File: src/rtl/array_frame_buffer_pkg.sv
// Shared types and constants for the array frame buffer.
package array_frame_buffer_types;

  localparam int FB_WIDTH_DEFAULT = 32;
  localparam int FB_DEPTH_DEFAULT = 5;

  // FILL collects a frame from the producer, DRAIN replays it to the consumer.
  typedef enum logic {
    FILL  = 1'b0,
    DRAIN = 1'b1
  } fb_state_t;

  typedef logic [FB_WIDTH_DEFAULT-1:0] word_t;
  typedef word_t word_array_t [FB_DEPTH_DEFAULT];

  // Index counter width; a single-entry frame still needs a 1-bit index.
  function automatic int fb_idx_width(input int depth);
    return (depth > 1) ? $clog2(depth) : 1;
  endfunction

endpackage

File: src/rtl/array_frame_buffer.sv
// Frame buffer: collects DEPTH words, then replays them forward or reversed.
// Also reports the modular sum of the frame and a drained-frame counter.
module array_frame_buffer
  import array_frame_buffer_types::*;
#(
  parameter int WIDTH = FB_WIDTH_DEFAULT,
  parameter int DEPTH = FB_DEPTH_DEFAULT,
  parameter int CNT_W = 16
) (
  input  logic             clk,
  input  logic             rst,
  input  logic [WIDTH-1:0] b_in,
  input  logic             b_in_sync,
  output logic             b_in_notify,
  input  logic             mode_rev,
  output logic [WIDTH-1:0] b_out,
  input  logic             b_out_sync,
  output logic             b_out_notify,
  output logic [WIDTH-1:0] frame_sum,
  output logic [CNT_W-1:0] frames_done,
  output fb_state_t        state_dbg
);

  localparam int IDX_W = fb_idx_width(DEPTH);
  localparam logic [IDX_W-1:0] LAST_IDX = IDX_W'(DEPTH - 1);

  logic [WIDTH-1:0] mem_q [DEPTH];
  fb_state_t        state_q;
  logic [IDX_W-1:0] wr_idx_q;
  logic [IDX_W-1:0] rd_cnt_q;
  logic [IDX_W-1:0] rd_idx;
  logic             rev_q;
  logic             in_notify_q;
  logic             out_notify_q;
  logic [WIDTH-1:0] sum_q;
  logic [WIDTH-1:0] sum_d;
  logic [CNT_W-1:0] done_q;
  logic             in_fire;
  logic             out_fire;

  assign in_fire  = in_notify_q & b_in_sync;
  assign out_fire = out_notify_q & b_out_sync;

  // First word of a frame restarts the sum; later words accumulate modulo 2^WIDTH.
  always_comb begin
    sum_d = (wr_idx_q == '0) ? b_in : (sum_q + b_in);
  end

  // Read address: rev is latched per frame, so the order cannot change mid-drain.
  always_comb begin
    rd_idx = rev_q ? (LAST_IDX - rd_cnt_q) : rd_cnt_q;
  end

  assign b_out        = mem_q[rd_idx];
  assign b_in_notify  = in_notify_q;
  assign b_out_notify = out_notify_q;
  assign frame_sum    = sum_q;
  assign frames_done  = done_q;
  assign state_dbg    = state_q;

  // FILL/DRAIN state machine with registered handshake outputs and counters.
  always_ff @(posedge clk or negedge rst) begin
    if (!rst) begin
      for (int i = 0; i < DEPTH; i++) begin
        mem_q[i] <= '0;
      end
      state_q      <= FILL;
      wr_idx_q     <= '0;
      rd_cnt_q     <= '0;
      rev_q        <= 1'b0;
      in_notify_q  <= 1'b1;
      out_notify_q <= 1'b0;
      sum_q        <= '0;
      done_q       <= '0;
    end else begin
      case (state_q)
        FILL: begin
          if (in_fire) begin
            mem_q[wr_idx_q] <= b_in;
            sum_q           <= sum_d;
            if (wr_idx_q == '0) begin
              rev_q <= mode_rev;
            end
            if (wr_idx_q == LAST_IDX) begin
              wr_idx_q     <= '0;
              state_q      <= DRAIN;
              in_notify_q  <= 1'b0;
              out_notify_q <= 1'b1;
            end else begin
              wr_idx_q <= wr_idx_q + IDX_W'(1);
            end
          end
        end
        DRAIN: begin
          if (out_fire) begin
            if (rd_cnt_q == LAST_IDX) begin
              rd_cnt_q     <= '0;
              done_q       <= done_q + CNT_W'(1);
              state_q      <= FILL;
              in_notify_q  <= 1'b1;
              out_notify_q <= 1'b0;
            end else begin
              rd_cnt_q <= rd_cnt_q + IDX_W'(1);
            end
          end
        end
        default: begin
          state_q      <= FILL;
          in_notify_q  <= 1'b1;
          out_notify_q <= 1'b0;
        end
      endcase
    end
  end

endmodule
File: config.mk
export PLATFORM = asap7
export DESIGN_NAME = array_frame_buffer
export DESIGN_NICKNAME = d
export VERILOG_FILES = /design/src/rtl/array_frame_buffer_pkg.sv /design/src/rtl/array_frame_buffer.sv
export SDC_FILE = /design/constraint.sdc
export NUM_CORES = 1
export LEC_CHECK = 0
export ABC_AREA = 1
export BUFFER_PORTS_ARGS = -buffer_cell BUFx4_ASAP7_75t_R
export CAP_MARGIN = 40
export CELL_PAD_IN_SITES_DETAIL_PLACEMENT = 2
export CELL_PAD_IN_SITES_GLOBAL_PLACEMENT = 2
export CORE_ASPECT_RATIO = 1.2
export CORE_MARGIN = 2
export CORE_UTILIZATION = 37
export CORNER = WC
export CTS_BUF_LIST = BUFx8_ASAP7_75t_R
export DETAILED_ROUTE_END_ITERATION = 6
export PLACE_DENSITY = 0.9
export REMOVE_ABC_BUFFERS = 1
export SLEW_MARGIN = 15
export SYNTH_ARGS = -nofsm -noshare
export SYNTH_HDL_FRONTEND = slang
export SYNTH_SLANG_ARGS = --single-unit
File: constraint.sdc
# times in ps, capacitances in fF
create_clock -name clk -period 490 [get_ports clk]
set_clock_uncertainty 5 [all_clocks]
set_input_delay 49 -clock clk [delete_from_list [all_inputs] [get_ports clk]]
set_output_delay 49 -clock clk [all_outputs]
set_load 10 [all_outputs]
==> results of run 1 <==
[worst max-delay path: stages, from the launching register on]
cell and delay, ps:
DFFASRHQNx1 104, BUFx3 44, BUFx6f 28, INVx3 34
BUFx10 55, OAI21x1 25, AO21x1 36, AO32x1 53
BUFx6f 40
[cells in the final DEF (no fill, tap or decap), drive strengths merged, types with 6 or more instances in the layout]
master	Yosys	final
AOI21	54	54
AO21	293	293
BUF	105	318
INV	273	283
OR3	6	6
AO221	7	7
AND2	39	39
DFFASRHQN	218	218
XNOR2	40	40
XOR2	20	20
NOR2	170	170
TIEHI	1	218
NAND2	67	67
MAJ	6	6
OA21	20	20
AND3	70	70
OAI21	100	100
AO32	33	33
[metrics by stage]
stage | power [mW] | instance area, µm² | cells | utilization, %
finish | 3.127 | 240.0 | 2158 | 45.50
global route | 3.230 | 240.0 | 2158 | 45.50
CTS | 3.075 | 238.1 | 2144 | 45.14
detailed placement | 2.621 | 223.9 | 2024 | 42.44
global placement | 2.590 | 223.9 | 2024 | 42.44
floorplan | 2.198 | 199.0 | 1644 | -
[power groups by stage]
stage / Sequential [mW] / Combinational [mW] / Clock (mW)
6_report: 0.733 / 2.03 / 0.361
5_1_grt: 0.742 / 2.11 / 0.378
4_1_cts: 0.731 / 1.98 / 0.361
3_5_place_dp: 0.739 / 1.88 / 0
3_3_place_gp: 0.733 / 1.86 / 0
2_1_floorplan: 0.730 / 1.47 / 0
[per-layer routing]
layer / GRT usage [%] / wire (µm) / up-vias
M1: - / - / 5522
M2: 19.45 / 2073 / 9003
M3: 21.18 / 3231 / 886
M4: 2.098 / 573 / 128
M5: 1.814 / 151 / 0
M6: 0 / 0 / 0
M7: 0 / 0 / -
[kinds of logic after synthesis]
family	after synthesis	synth area share, %
other	1	0.02215
flip-flops	218	41.86
adder cells (fa/ha/maj)	7	0.5022
AO/OA/AOI/OAI	508	25.65
AND/OR/NAND/NOR	360	16.76
buffers and inverters	378	10.27
XOR/XNOR	60	4.941
[final cells by class]
| class | count | area, µm² |
|---|---|---|
| Clock buffer | 38 | 6.648 |
| Clock inverter | 10 | 0.4666 |
| Fill cell | 3333 | 287.5 |
| Inverter | 273 | 12.42 |
| Multi-Input combinational cell | 935 | 94.60 |
| Sequential cell | 218 | 82.64 |
| Tap cell | 186 | 5.424 |
| Tie cell | 218 | 9.535 |
| Timing Repair Buffer | 280 | 28.26 |
[what timing repair did]
action / in CTS / in global routing
pin swaps: 7 / 24
hold buffers: 65 / 1
gates cloned: 1 / 3
setup buffers: 6 / 10
endpoints found under the setup margin: 46 / 47
endpoints found under the hold margin: 175 / 1
[registers in the layout, summed over array words and instances (netlist names)]
| register | count |
|---|---|
| rev_q | 1 |
| rd_cnt_q | 3 |
| wr_idx_q | 3 |
| b_out_notify | 1 |
| state_dbg | 1 |
| mem_q | 160 |
| frames_done | 16 |
| b_in_notify | 1 |
| frame_sum | 32 |
[worst max-delay path by stage]
stage,from,endpoint,slack (ps)
final,rd_cnt_q[0],b_out[15],-126
after global routing,rd_cnt_q[0],b_out[20],-145
after CTS,rd_cnt_q[1],b_out[31],-128
after detailed placement,rd_cnt_q[0],b_out[0],-13
after global placement,rd_cnt_q[1],b_out[0],-0.5
after floorplan,b_in_notify,frame_sum[2],-616
==> results.json, run 1 <==
{
  "outcome": "complete, but fails checks",
  "violations": "negative setup slack",
  "min_to": "mem_q[41]",
  "hold_class": "in -> reg",
  "critical_path.max_fanout": 18,
  "grt_pass1_wl_um": 8764,
  "drt_wl_total_um": 6029,
  "hold_viol": 0,
  "cp-end-kind": "output pin",
  "slew_violations": 0,
  "drv_cap": 0,
  "ant_nets": 0,
  "cts_tree": "built",
  "slew_headroom_pct": 37.28,
  "finalSetupViolCount": 37,
  "synth_cells": 1532,
  "cp.arrival_ps": 562,
  "die-area_um2": 735.1,
  "ir_drop_v": 0.005118,
  "switchingPower_mw": 1.458,
  "avgSynthCellArea_um2": 0.1289,
  "worst_pin_slew_ps": 200.7,
  "synth_top_area_share_pct": 41.86,
  "start_kind": "flip-flop",
  "p_leak_nw": 2405,
  "fin_crit_ps": 615.8,
  "grtUsageTotal_pct": 9.264,
  "ys_seq_elements": 218,
  "r2r-start": "frame_sum[0]",
  "ys_seq_area_share_pct": 41.86,
  "dpl.hpwl_um": 4149,
  "min_period_over_period_pct": 125.7,
  "place_congestion": 0.5625,
  "regToRegSetupSlack_ps": -3,
  "cts.sinks": 218,
  "core-area_um2": 527.5,
  "switching_share_pct": 46.63,
  "first_pass_iters": 5,
  "yosysWarningCount": 1,
  "antenna_cells": 0,
  "clk_path_buf_depth": 3,
  "yosysTopAreaCell": "DFFASRHQNx1",
  "viasPerCell": 7.201,
  "hold_ws_ps": 5.548,
  "die_h_um": 29.30,
  "overflow": 0,
  "power_density_nw_per_um2": 13030,
  "drive_gt1_share_pct": 24.49,
  "p_int_mw": 1.667,
  "clkSlewWorstSetupHoldPaths_ps": 24,
  "drc": 0,
  "initial_core_util_pct": 37.43,
  "synthTopCellsByArea": "DFFASRHQNx1 42%, AO21x1 13%, NOR2x1 7.4%",
  "die_w_um": 25.09,
  "worst_slack_ps": -125.8,
  "tns_ps": -3809,
  "synth_flop_cell": "DFFASRHQNx1",
  "cts_root_buf": "BUFx8",
  "rsz0062_at_grt": "yes",
  "ios": 120,
  "comb_power_share_pct": 65.0,
  "power_frac_seq_pct": 23.4,
  "synthTopCellsByCount": "293 x AO21x1, 254 x INVx1, 218 x DFFASRHQNx1",
  "crit_required_ps": 436,
  "cts_buffers": 28,
  "synthArstFlopShare_pct": 100.0,
  "grt_pass1_vias": 15175,
  "hold_start": "b_in[9]",
  "worst-setup-path-type": "reg -> out",
  "netlist_area_um2": 197.4,
  "yosys.cell_count.top_type": "AO21x1",
  "portBuffers": 119,
  "nets": 1992,
  "row_count": 93,
  "clockPowerShare_pct": 11.6,
  "ys_types": 35,
  "areaGrowthSynthToFinish_pct": 21.56,
  "clock_latency_ps": 124,
  "grt_max_degree": 62,
  "fmax_mhz": 1624,
  "regToRegEndpoint": "frame_sum[6]",
  "htree_levels": 1,
  "worstHoldPathCells": 3,
  "pre_cts_slack_ps": -12.96,
  "wl_per_cell_um": 2.794,
  "vias": 15539,
  "drt_iter0_drc": 245,
  "reg2reg_depth": 10
}
(Power assumes the default switching activity.)
==> inputs of run 2 (changes only) <==
--- a/config.mk
+++ b/config.mk
@@ -16,6 +16,7 @@
 export CORNER = WC
 export CTS_BUF_LIST = BUFx8_ASAP7_75t_R
 export DETAILED_ROUTE_END_ITERATION = 6
+export MAX_ROUTING_LAYER = M5
 export PLACE_DENSITY = 0.9
 export REMOVE_ABC_BUFFERS = 1
 export SLEW_MARGIN = 15
==> run 2 against run 1 <==
The run still ends with negative setup slack unresolved; combinational power hardly changed; critical path depth increased by 1; core utilization is 0.19 points lower; hold slack improved by 0.54 ps; cell count decreased by 0.37%; routed wire length grew 0.68%; sequential cell count unchanged; clock power shrank 9.4%; fmax increased by 0.83%; sequential share of layout area is 0.14 points higher; largest power group unchanged.
==> results.json, run 2 (synthesized netlist as in run 1, its figures left out) <==
{
  "viasPerCell": 7.201,
  "crit_path_frequent_cell": "AO21x1",
  "cts_buffers": 28,
  "crit_path_max_incr_delay_ps": 97,
  "clkSlewWorstSetupHoldPaths_ps": 22,
  "areaGrowthSynthToFinish_pct": 21.05,
  "p_leak_nw": 2391,
  "worst_slack_ps": -120.7,
  "die-area_um2": 735.1,
  "m3_length_um": 3280,
  "postPlaceCellArea_um2": 224.1,
  "finalSetupViolCount": 34,
  "ios": 120,
  "wl_per_cell_um": 2.823,
  "grt_pass1_vias": 15201,
  "critical_path.max_fanout": 16,
  "crit_chain": "XNOR2x1, NAND2x1, NAND2x2, INVx3, BUFx12f, AO21x1, AO21x1, AO32x1, BUFx6f",
  "start_kind": "flip-flop",
  "vias": 15482,
  "portBuffers": 119,
  "clk_path_buf_depth": 3,
  "ant_nets": 0,
  "antenna_cells": 0,
  "power_density_nw_per_um2": 12980,
  "critPathTopFamily": "compound AO/OA/AOI/OAI gates",
  "ir_drop_v": 0.004925,
  "drc": 0,
  "initial_core_util_pct": 37.43,
  "fin_crit_ps": 610.7,
  "slew_violations": 0,
  "drt_wl_total_um": 6070,
  "drive_gt1_share_pct": 23.88,
  "overflow": 0,
  "first_pass_iters": 4,
  "hold_viol": 0,
  "wl_m4_um": 561,
  "nets": 1983,
  "fmax_mhz": 1637,
  "cts.sinks": 218,
  "dpl.hpwl_um": 4165,
  "worst_pin_slew_ps": 217.6,
  "largest_register": "mem_q",
  "crit_buf_inv": 3,
  "grt_pass1_wl_um": 8841,
  "slowest_stage": "DFFASRHQNx1",
  "row_count": 93,
  "crit_required_ps": 436,
  "cts_root_buf": "BUFx8",
  "cp.arrival_ps": 557,
  "grtUsageTotal_pct": 12.15,
  "worst-setup-path-type": "reg -> out",
  "place_congestion": 0.6311,
  "violations": "negative setup slack",
  "drt_iter0_drc": 301,
  "power_mw": 3.101,
  "die_h_um": 29.30,
  "core-area_um2": 527.5,
  "hold_class": "in -> reg",
  "cts_tree": "built",
  "routed.top_layer": "M5",
  "die_w_um": 25.09,
  "outcome": "complete, but fails checks",
  "min_period_over_period_pct": 124.6,
  "largest_register_ffs": 160,
  "layout_common_cells": "293 x AO21x1, 264 x INVx1, 218 x DFFASRHQNx1, 218 x TIEHIx1, 165 x NOR2x1",
  "clock_latency_ps": 123,
  "fin_area_um2": 239.0,
  "grt_max_degree": 64,
  "rsz0062_at_grt": "yes",
  "drv_cap": 0,
  "htree_levels": 1,
  "hold_ws_ps": 6.084,
  "wl_m2_um": 2060,
  "final_common_cell": "AO21x1",
  "slew_headroom_pct": 32.00,
  "cp-end-kind": "output pin"
}
-- run 2: cell count changes in the layout (fill, tap and decap cells not counted), moves of 2 or more --
cell     before  now
BUFx6f       54   52
BUFx12f       3    8
BUFx5         3    1
BUFx4f        3    0
INVx1       258  264
BUFx2       114  107
BUFx8        39   32
-- run 2: power breakdown --
part / leakage, nW / switching [mW] / internal, mW
logic: 1790 / 1.21 / 0.830
registers: 492 / 0.100 / 0.633
clock network: 111 / 0.154 / 0.173
-- run 2: path summary, 6_finish.rpt --
| check | start | to | slack, ps | depth (start not counted) |
|---|---|---|---|---|
| hold / removal | b_in[3] | mem_q[35] | 6 | 3 |
| max in group asynchronous | rst | wr_idx_q[1] | 387 | 4 |
| setup reg to reg | rd_cnt_q[1] | frames_done[11] | -1 | 13 |
| min in group asynchronous | rst | mem_q[69] | 9 | 4 |
| setup / recovery | rd_cnt_q[1] | b_out[5] | -121 | 9 |
| hold reg to reg | mem_q[23] | mem_q[23] | 96 | 2 |
-- run 2: what timing repair did --
action                                 in CTS  in global routing
setup buffers                               5                  6
endpoints found under the hold margin     167                  2
pin swaps                                   5                 27
setup endpoints to repair                  44                 44
gates cloned                                2                  0
hold buffers                               63                  2
-- run 2: metrics by stage --
step           std cells  TNS, ps  worst slack (ps)  utilization (%)
6_report            2150    -3694            -120.7            45.31
5_1_grt             2150    -4296            -139.5            45.31
4_1_cts             2142    -3766            -124.7            45.11
3_5_place_dp        2023   -123.7            -10.96            42.49
3_3_place_gp        2023  -0.4041           -0.4041            42.49
2_1_floorplan       1644   -77209            -616.3                -
-- run 2: metal layers --
| layer | global-route usage, % | up-vias |
|---|---|---|
| M1 | - | 5507 |
| M2 | 19.45 | 8977 |
| M3 | 21.25 | 882 |
| M4 | 2.392 | 116 |
| M5 | 1.808 | 0 |
| M6 | - | 0 |
| M7 | - | - |
-- run 2: area by class of cell --
cell class                      instances  area, µm²
Clock buffer                           31      5.424
Clock inverter                         18     0.8748
Fill cell                            3311      288.5
Inverter                              273      12.42
Multi-Input combinational cell        935      94.60
Sequential cell                       218      82.64
Tap cell                              186      5.424
Tie cell                              218      9.535
Timing Repair Buffer                  271      28.07
-- run 2: tightest hold or removal path, stage by stage --
cell,delay (ps)
BUFx2,25
BUFx4,46
AO21x1,35
==> inputs of run 3 (changes only) <==
--- a/config.mk
+++ b/config.mk
@@ -7,7 +7,6 @@
 export LEC_CHECK = 0
 export ABC_AREA = 1
 export BUFFER_PORTS_ARGS = -buffer_cell BUFx4_ASAP7_75t_R
-export CAP_MARGIN = 40
 export CELL_PAD_IN_SITES_DETAIL_PLACEMENT = 2
 export CELL_PAD_IN_SITES_GLOBAL_PLACEMENT = 2
 export CORE_ASPECT_RATIO = 1.2
@@ -17,7 +16,7 @@
 export CTS_BUF_LIST = BUFx8_ASAP7_75t_R
 export DETAILED_ROUTE_END_ITERATION = 6
 export MAX_ROUTING_LAYER = M5
-export PLACE_DENSITY = 0.9
+export PLACE_DENSITY = 0.78
 export REMOVE_ABC_BUFFERS = 1
 export SLEW_MARGIN = 15
 export SYNTH_ARGS = -nofsm -noshare
==> run 3 against run 2 <==
The run still ends with negative setup slack unresolved; hold slack gained 7.6 ps; core utilization increased by 0.36 points; power about the same; largest cell class unchanged; clock-buffer cell count is 4 higher; register-to-register slack got worse by 4 ps; sequential share of layout area down 0.27 points; fmax fell by 0.30%; largest power group unchanged; critical path depth is the same.
==> results.json, run 3 (synthesized netlist as in run 1, its figures left out) <==
{
  "cts_root_buf": "BUFx8",
  "worst_pin_slew_ps": 227.7,
  "fin_crit_ps": 612.5,
  "drive_gt1_share_pct": 25.10,
  "clkSlewWorstSetupHoldPaths_ps": 23,
  "cp.arrival_ps": 559,
  "layout_common_cells": "293 x AO21x1, 260 x INVx1, 218 x DFFASRHQNx1, 218 x TIEHIx1, 165 x NOR2x1",
  "grt_pass1_wl_um": 8422,
  "m3_length_um": 2889,
  "violations": "negative setup slack",
  "dpl.hpwl_um": 4052,
  "p_leak_nw": 2407,
  "place_congestion": 0.6151,
  "initial_core_util_pct": 37.43,
  "crit_required_ps": 436,
  "clock_latency_ps": 125,
  "grt_pass1_vias": 14831,
  "ios": 120,
  "cts_tree": "built",
  "final_common_cell": "AO21x1",
  "critical_path.max_fanout": 7,
  "ir_drop_v": 0.004753,
  "largest_register": "mem_q",
  "drv_cap": 0,
  "grtUsageTotal_pct": 11.57,
  "ant_nets": 0,
  "slowest_stage": "DFFASRHQNx1",
  "layout.cells.non_filler": 2178,
  "row_count": 93,
  "slew_headroom_pct": 28.83,
  "largest_register_ffs": 160,
  "drt_wl_total_um": 5594,
  "worst_slack_ps": -122.5,
  "grt_max_degree": 66,
  "die_w_um": 25.09,
  "finalSetupViolCount": 34,
  "hold_viol": 0,
  "die-area_um2": 735.1,
  "tns_ps": -3740,
  "min_period_over_period_pct": 125.0,
  "core-area_um2": 527.5,
  "htree_levels": 1,
  "cp-end-kind": "output pin",
  "wl_per_cell_um": 2.568,
  "hold_class": "in -> reg",
  "fmax_mhz": 1633,
  "dp.cells": 2044,
  "antenna_cells": 0,
  "crit_chain": "XNOR2x1, NAND2x1, NAND2x2, INVx4, BUFx6f, AO21x1, AO21x1, AO32x1, BUFx6f",
  "viasPerCell": 6.865,
  "clk_path_buf_depth": 3,
  "slew_violations": 0,
  "rsz0062_at_grt": "yes",
  "crit_path_max_incr_delay_ps": 96,
  "drt_iter0_drc": 289,
  "first_pass_iters": 4,
  "nets": 2011,
  "power_density_nw_per_um2": 12880,
  "wl_m4_um": 434,
  "vias": 14952,
  "areaGrowthSynthToFinish_pct": 22.01,
  "wl_m2_um": 2139,
  "portBuffers": 119,
  "worst-setup-path-type": "reg -> out",
  "cts_buffers": 28,
  "drc": 0,
  "overflow": 0,
  "die_h_um": 29.30,
  "outcome": "complete, but fails checks",
  "start_kind": "flip-flop",
  "cts.sinks": 218
}
-- run 3: layout make-up --
type / count / area, µm²
clock buffers: 35 / 6.124
clock inverters: 14 / 0.6998
fillers: 3522 / 286.6
inverters: 273 / 12.42
multi-input cells: 935 / 94.54
flip-flops and latches: 218 / 82.64
well taps: 186 / 5.424
tie cells: 218 / 9.535
repair buffers: 299 / 29.51
-- run 3: final timing paths --
kind,from,slack [ps],depth (start not counted),endpoint
setup / recovery,rd_cnt_q[1],-123,9,b_out[27]
hold / removal,b_in[8],14,4,mem_q[8]
setup reg to reg,frame_sum[0],-6,11,frame_sum[28]
hold reg to reg,mem_q[0],96,2,mem_q[0]
max in group asynchronous,rst,395,4,frame_sum[25]
min in group asynchronous,rst,15,4,mem_q[138]
-- run 3: what timing repair did --
item,4_1_cts,5_1_grt
pin swaps,28,20
endpoints found under the hold margin,187,0
cloned,1,1
endpoints found under the setup margin,44,53
hold buffers,67,0
setup buffers,10,7
-- run 3: report_power, final --
group / switching [mW] / leakage (nW) / internal, mW
Combinational: 1.19 / 1790 / 0.841
Clock: 0.153 / 123 / 0.193
Sequential: 0.0918 / 492 / 0.633
-- run 3: layer usage --
layer | up-vias | GRT usage [%] | share of wire, %
M1 | 5561 | - | -
M2 | 8656 | 19.64 | 38
M3 | 625 | 19.59 | 52
M4 | 110 | 2.036 | 7.8
M5 | 0 | 1.590 | 2.3
M6 | 0 | - | 0
M7 | - | - | 0
-- run 3: worst max-delay path: cells and delay by family (launching register included) --
kind	cells	cell delay (ps)
compound gates	3	120
buf+inv	3	106
flops	1	96
simple gates	2	59
xor+xnor	1	45
-- run 3: per-stage QoR --
| step | util, % | cell area [µm²] | total power, mW | setup slack, ps | hold WS [ps] |
|---|---|---|---|---|---|
| final | 45.67 | 240.9 | 3.104 | -122.5 | 13.73 |
| after global routing | 45.67 | 240.9 | 3.221 | -145.4 | 6.974 |
| after CTS | 45.53 | 240.2 | 3.111 | -123.6 | 6.933 |
| after detailed placement | 42.75 | 225.5 | 2.652 | -12.13 | 64.11 |
| after global placement | 42.75 | 225.5 | 2.630 | -5.695 | 66.21 |
| after floorplan | - | 199.0 | 2.198 | -616.3 | 1.158 |
